`config.mk`:
```
export PLATFORM = asap7
export DESIGN_NAME = zigzag_input_framer
export DESIGN_NICKNAME = d
export VERILOG_FILES = /design/src/rtl/zigzag_input_framer.sv
export SDC_FILE = /design/constraint.sdc
export NUM_CORES = 1
export LEC_CHECK = 0
export BUFFER_PORTS_ARGS = -buffer_cell BUFx2_ASAP7_75t_R
export CAP_MARGIN = 10
export CORE_ASPECT_RATIO = 1.25
export CORE_MARGIN = 1.5
export CORE_UTILIZATION = 64
export CORNER = TC
export DETAILED_ROUTE_END_ITERATION = 6
export HOLD_SLACK_MARGIN = 8.0
export PLACE_DENSITY = 0.95
export RECOVER_POWER = 25
export SLEW_MARGIN = 15
export SYNTH_ARGS = -nofsm -noshare
export SYNTH_HDL_FRONTEND = slang
export SYNTH_SLANG_ARGS = --single-unit
```
`constraint.sdc`:
```
# times in ps, capacitances in fF
create_clock -name clk -period 1018 [get_ports clk]
set_clock_uncertainty 5 [all_clocks]
set_input_delay 152.7 -clock clk [delete_from_list [all_inputs] [get_ports clk]]
set_output_delay 152.7 -clock clk [all_outputs]
set_load 2 [all_outputs]
```
`src/rtl/zigzag_input_framer.sv`:
```
// Input framer ahead of zigzag_decryption: buffers a byte stream in a FIFO and
// releases it frame by frame, holding off while the decryptor is busy.
module zigzag_input_framer #(
  parameter int                 D_WIDTH                = 8,
  parameter int                 FIFO_DEPTH             = 64,
  parameter int                 MAX_NOF_CHARS          = 50,
  parameter logic [D_WIDTH-1:0] START_DECRYPTION_TOKEN = 8'hFA,
  parameter int                 BUSY_TIMEOUT           = 4
) (
  input  logic               clk,
  input  logic               rst_n,
  input  logic [D_WIDTH-1:0] data_i,
  input  logic               valid_i,
  output logic               ready_o,
  input  logic               busy_i,
  output logic [D_WIDTH-1:0] data_o,
  output logic               valid_o,
  output logic               overflow_o,
  output logic               trunc_o,
  output logic [7:0]         frame_cnt_o
);

  localparam int AW = $clog2(FIFO_DEPTH);
  localparam int CW = $clog2(MAX_NOF_CHARS + 1);
  localparam int TW = $clog2(BUSY_TIMEOUT + 1);
  localparam logic [AW:0] PTR_ONE = {{AW{1'b0}}, 1'b1};

  typedef enum logic [1:0] {IDLE, SEND, WAIT_HI, WAIT_LO} state_t;

  state_t             state_q, state_d;
  logic [D_WIDTH-1:0] mem_q [FIFO_DEPTH];
  logic [AW:0]        wptr_q, wptr_d, rptr_q, rptr_d, wptr_vis_q;
  logic [CW-1:0]      cnt_q, cnt_d;
  logic [TW-1:0]      timer_q, timer_d;
  logic [D_WIDTH-1:0] data_q, data_d;
  logic               valid_q, valid_d;
  logic               ready_q, ready_d;
  logic               overflow_q, overflow_d;
  logic               trunc_q, trunc_d;
  logic [7:0]         frame_q, frame_d;
  logic               wr_en, empty, full_d;
  logic [D_WIDTH-1:0] rd_data;

  assign wr_en   = valid_i && ready_q;
  // Empty is judged against a one-cycle-old write pointer so a fresh byte
  // cannot be forwarded on the cycle right after it was written.
  assign empty   = (rptr_q == wptr_vis_q);
  assign rd_data = mem_q[rptr_q[AW-1:0]];

  assign wptr_d     = wr_en ? (wptr_q + PTR_ONE) : wptr_q;
  assign overflow_d = overflow_q | (valid_i & ~ready_q);
  assign full_d     = (wptr_d[AW] != rptr_d[AW]) && (wptr_d[AW-1:0] == rptr_d[AW-1:0]);
  assign ready_d    = !full_d;

  always_ff @(posedge clk) begin
    if (wr_en) mem_q[wptr_q[AW-1:0]] <= data_i;
  end

  always_comb begin
    state_d = state_q;
    rptr_d  = rptr_q;
    cnt_d   = cnt_q;
    timer_d = timer_q;
    data_d  = data_q;
    valid_d = 1'b0;
    trunc_d = trunc_q;
    frame_d = frame_q;
    case (state_q)
      IDLE: begin
        if (!empty && !busy_i) state_d = SEND;
      end
      SEND: begin
        if (cnt_q == CW'(MAX_NOF_CHARS)) begin
          data_d  = START_DECRYPTION_TOKEN;
          valid_d = 1'b1;
          trunc_d = 1'b1;
          cnt_d   = '0;
          frame_d = frame_q + 8'd1;
          timer_d = '0;
          state_d = WAIT_HI;
        end else if (!empty) begin
          data_d  = rd_data;
          valid_d = 1'b1;
          rptr_d  = rptr_q + PTR_ONE;
          if (rd_data == START_DECRYPTION_TOKEN) begin
            cnt_d   = '0;
            frame_d = frame_q + 8'd1;
            timer_d = '0;
            state_d = WAIT_HI;
          end else begin
            cnt_d = cnt_q + CW'(1);
          end
        end
      end
      WAIT_HI: begin
        // A decryptor that received an empty frame never raises busy.
        if (busy_i) begin
          state_d = WAIT_LO;
        end else if (timer_q == TW'(BUSY_TIMEOUT - 1)) begin
          state_d = IDLE;
        end else begin
          timer_d = timer_q + TW'(1);
        end
      end
      WAIT_LO: begin
        if (!busy_i) state_d = IDLE;
      end
      default: state_d = IDLE;
    endcase
  end

  always_ff @(posedge clk or negedge rst_n) begin
    if (!rst_n) begin
      state_q    <= IDLE;
      wptr_q     <= '0;
      wptr_vis_q <= '0;
      rptr_q     <= '0;
      cnt_q      <= '0;
      timer_q    <= '0;
      data_q     <= '0;
      valid_q    <= 1'b0;
      ready_q    <= 1'b1;
      overflow_q <= 1'b0;
      trunc_q    <= 1'b0;
      frame_q    <= '0;
    end else begin
      state_q    <= state_d;
      wptr_q     <= wptr_d;
      wptr_vis_q <= wptr_q;
      rptr_q     <= rptr_d;
      cnt_q      <= cnt_d;
      timer_q    <= timer_d;
      data_q     <= data_d;
      valid_q    <= valid_d;
      ready_q    <= ready_d;
      overflow_q <= overflow_d;
      trunc_q    <= trunc_d;
      frame_q    <= frame_d;
    end
  end

  assign ready_o     = ready_q;
  assign data_o      = data_q;
  assign valid_o     = valid_q;
  assign overflow_o  = overflow_q;
  assign trunc_o     = trunc_q;
  assign frame_cnt_o = frame_q;

endmodule
```
==> impl_metrics.tcl <==
set metrics [dict create \
    wl_m4_mm 1.086 \
    r2r-start "rptr_q[0]" \
    wirelength_mm 7.972 \
    slew_headroom 0.1449 \
    worstSetupPathType "reg2reg" \
    crit_slowest_cell "BUFx3" \
    finalSetupTns_ps 0 \
    ys_types 41 \
    layout.nets 2892 \
    cts_setup_buffers 0 \
    cp_slowest_stage_delay_ps 98 \
    leakage_nw 300.3 \
    placed_cells 3052 \
    holdPathEnd "wptr_vis_q[6]" \
    route.detailed.drc 0 \
    viasPerCell 8.396 \
    synth_adder_area_share 0 \
    grt_setup_unrepaired "no" \
    place_area_um2 377.6 \
    wl_m3_mm 4.168 \
    design.core.area_um2 596.4 \
    drt-m2-wl_mm 2.467 \
    finalCritPeriodShare 0.7909 \
    routabilityCongestion 0.6127 \
    synth_compound_area_frac 0.2277 \
    max_freq_mhz 1242 \
    ys_ff_latch 564 \
    synth_cells 3001 \
    layout_setup_ws_ps 212.8 \
    synth.avg_cell_area_um2 0.1283 \
    grt_start_max_net_pins 148 \
    drt_iter0_drc 720 \
    cts_hold_buf 0 \
    cp_common_cell "OA211x2" \
    overflow 0 \
    clock_path_buffers 3 \
    cp.required_ps 1089 \
    outcome "completed" \
    rows 101 \
    min_period_ps 805.2 \
    synth-seq-area-share 0.4391 \
    post-dp-hpwl_mm 5.058 \
    reg2reg_to "frame_cnt_o[0]" \
    drive_gt1_frac 0.1743 \
    setup_viol 0 \
    crit_path_max_fanout 75 \
    cts_root_buf "BUFx8" \
    cellPowerDensity_mw_per_mm2 8711 \
    synth_comb_area_leader "simple AND/OR/NAND/NOR gates" \
    arrival_ps 876 \
    slew_viol_final 0 \
    hold_ws_ps 46.99 \
    multi_input_area_um2 186.2 \
    reg2regPathDepth 12 \
    numPortBuffers 31 \
    fin_util 0.6533 \
    power.total_mw 3.394 \
    highest_layer "M7" \
    cp_cell_sequence "BUFx3 > BUFx10 > BUFx24 > OR2x2 > OA211x2 > AOI211x1 > OR3x1 > OA211x2 > AO22x1 > AND4x1 > NAND2x2 > OA211x2" \
    wl_per_cell_um 2.572 \
    min_path_type "reg2reg" \
    maxCapViolCount 0 \
    die_area_um2 758.4 \
    finalNonFillerCells 3100 \
    grt_pass1_vias 23380 \
    min_path_cells 1 \
    clock_sink_count 564 \
    r2r_slack_ps 213 \
    start_util 0.6454 \
    cts_buffers 27 \
    vias 26030 \
    min_from "wptr_q[6]" \
    start_kind "flip-flop" \
    ctsHtreeMaxLevel 1 \
    hold_viol 0 \
    cp-end-kind "flip-flop" \
    place_ws_ps 365.8 \
    synthXorXnorAreaFrac 0.01220 \
    first_pass_iters 4 \
    worstMarginPinSlew_ps 273.6 \
    drtAntennaViolNets 0 \
    final_cell_area_um2 389.6 \
    areaGrowthSynthToFinish_pct 1.227 \
    grt_pass1_wl_mm 12.34 \
    n_antenna_cell 0 \
    register_area_um2 169.0 \
    cts_tree "built" \
    ir_drop_mv 6.246 \
    n_fill_cell 2462 \
    track_usage 0.1225 \
    synth.yosys.warnings 1 \
    post_cts_resize_count 0 \
    crit_start "rptr_q[0]" \
    synthesis.area_um2 384.9 \
    synthSimpleGateAreaFrac 0.2439 \
    dieHeight_um 30.42 \
    die_w_um 24.93 \
    clk_pin_slew_ps 25 \
    io_pins 32 \
    worstSkewPairLatency_ps 103 \
]
-- where the power goes --
part / internal, mW / leakage, nW / switching, mW / total (mW)
sequential: 1.23 / 125 / 0.266 / 1.50
clock: 0.225 / 17.4 / 0.221 / 0.446
combinational: 0.754 / 158 / 0.693 / 1.45
-- placed cells by master (no fill, tap or decap), types with 2 or more instances in the layout --
master / instances
OR4x1: 37
XNOR2x1: 3
XOR2x2: 5
AND2x2: 59
AOI21x1: 8
AO22x1: 7
AND3x1: 42
NOR3x1: 2
OA211x2: 210
BUFx2: 32
AND5x1: 2
XNOR2x2: 21
BUFx8: 5
INVx3: 5
NAND2x1: 324
AOI22x1: 9
DFFHQNx1: 512
AO221x1: 5
BUFx3: 17
DFFASRHQNx1: 52
TIEHIx1: 52
BUFx16f: 24
AO21x1: 518
OAI21x1: 7
INVx1: 231
OR2x2: 27
OR3x1: 38
AO32x1: 7
BUFx10: 6
AOI221x1: 2
AND4x1: 7
OR5x1: 23
NOR2x1: 493
AOI211x1: 12
BUFx24: 3
OA21x2: 60
AO33x2: 20
-- Yosys cell counts (all sizes together) --
library cell / instances / area share
OA22: 1 / 0.00038
INV: 232 / 0.027
DFFHQN: 512 / 0.39
OA211: 210 / 0.064
AND4: 7 / 0.0019
NOR3: 2 / 0.00083
AO22: 7 / 0.0024
OAI21: 7 / 0.0021
OA31: 1 / 0.00057
XOR2: 5 / 0.0021
OA21: 60 / 0.016
AO32: 7 / 0.0021
AOI221: 2 / 0.0011
NAND2: 325 / 0.074
OR2: 27 / 0.0061
AO33: 20 / 0.0076
BUF: 251 / 0.050
OR3: 38 / 0.0086
DFFASRHQN: 52 / 0.051
TIEHI: 1 / 0.00011
AND5: 2 / 0.00061
AO222: 1 / 0.00045
AOI22: 9 / 0.0034
AOI211: 12 / 0.0055
AO31: 1 / 0.00061
AND3: 42 / 0.0095
NOR2: 493 / 0.11
OR4: 37 / 0.0098
OR5: 23 / 0.0070
AO21: 518 / 0.12
AOI21: 8 / 0.0024
AO221: 5 / 0.0019
AND2: 59 / 0.013
XNOR2: 24 / 0.010
-- area by class of cell --
cell class | count | area share
repair buffers | 50 | 0.01126
flip-flops and latches | 564 | 0.4338
clock inverters | 9 | 0.002358
inverters | 232 | 0.02634
multi-input cells | 1953 | 0.4779
well taps | 202 | 0.01512
clock buffers | 38 | 0.02735
tie cells | 52 | 0.005838
-- state kept, by name, indices dropped and copies added (netlist names) --
name and flops:
mem_q 512, data_o 8, frame_cnt_o 8, rptr_q 7
wptr_q 7, wptr_vis_q 7, cnt_q 6, timer_q 3
state_q 2, overflow_o 1, ready_o 1, trunc_o 1
valid_o 1
-- kinds of logic (layout without fill, tap and decap cells) --
family / after synthesis / after routing
and+or+nand+nor: 1055 / 1055
other: 1 / 52
AOI/OAI and AO/OA: 869 / 869
buffers and inverters: 483 / 329
xor gates and xnor gates: 29 / 29
DFF: 564 / 564
-- worst max-delay path by stage --
stage	cells past startpoint	end	slack, ps
2_1_floorplan	9	ready_o	591
3_3_place_gp	11	cnt_q[2]	364
3_5_place_dp	11	cnt_q[2]	366
4_1_cts	11	frame_cnt_o[0]	357
5_1_grt	12	frame_cnt_o[0]	239
6_report	12	frame_cnt_o[0]	213
-- routing by layer --
metal / global-route usage / vias up
M1: - / 9681
M2: 0.2762 / 13920
M3: 0.2701 / 2239
M4: 0.01891 / 185
M5: 0.02663 / 2
M6: 0 / 2
M7: 0.001093 / -
-- worst max-delay path: cells and delay by family, from the launching register on --
kind / cells / cell delay [ps]
buf+inv: 3 / 229
flops: 1 / 84
compound gates: 5 / 154
simple gates: 4 / 176
Note: power is estimated with default switching activity, not from simulation.
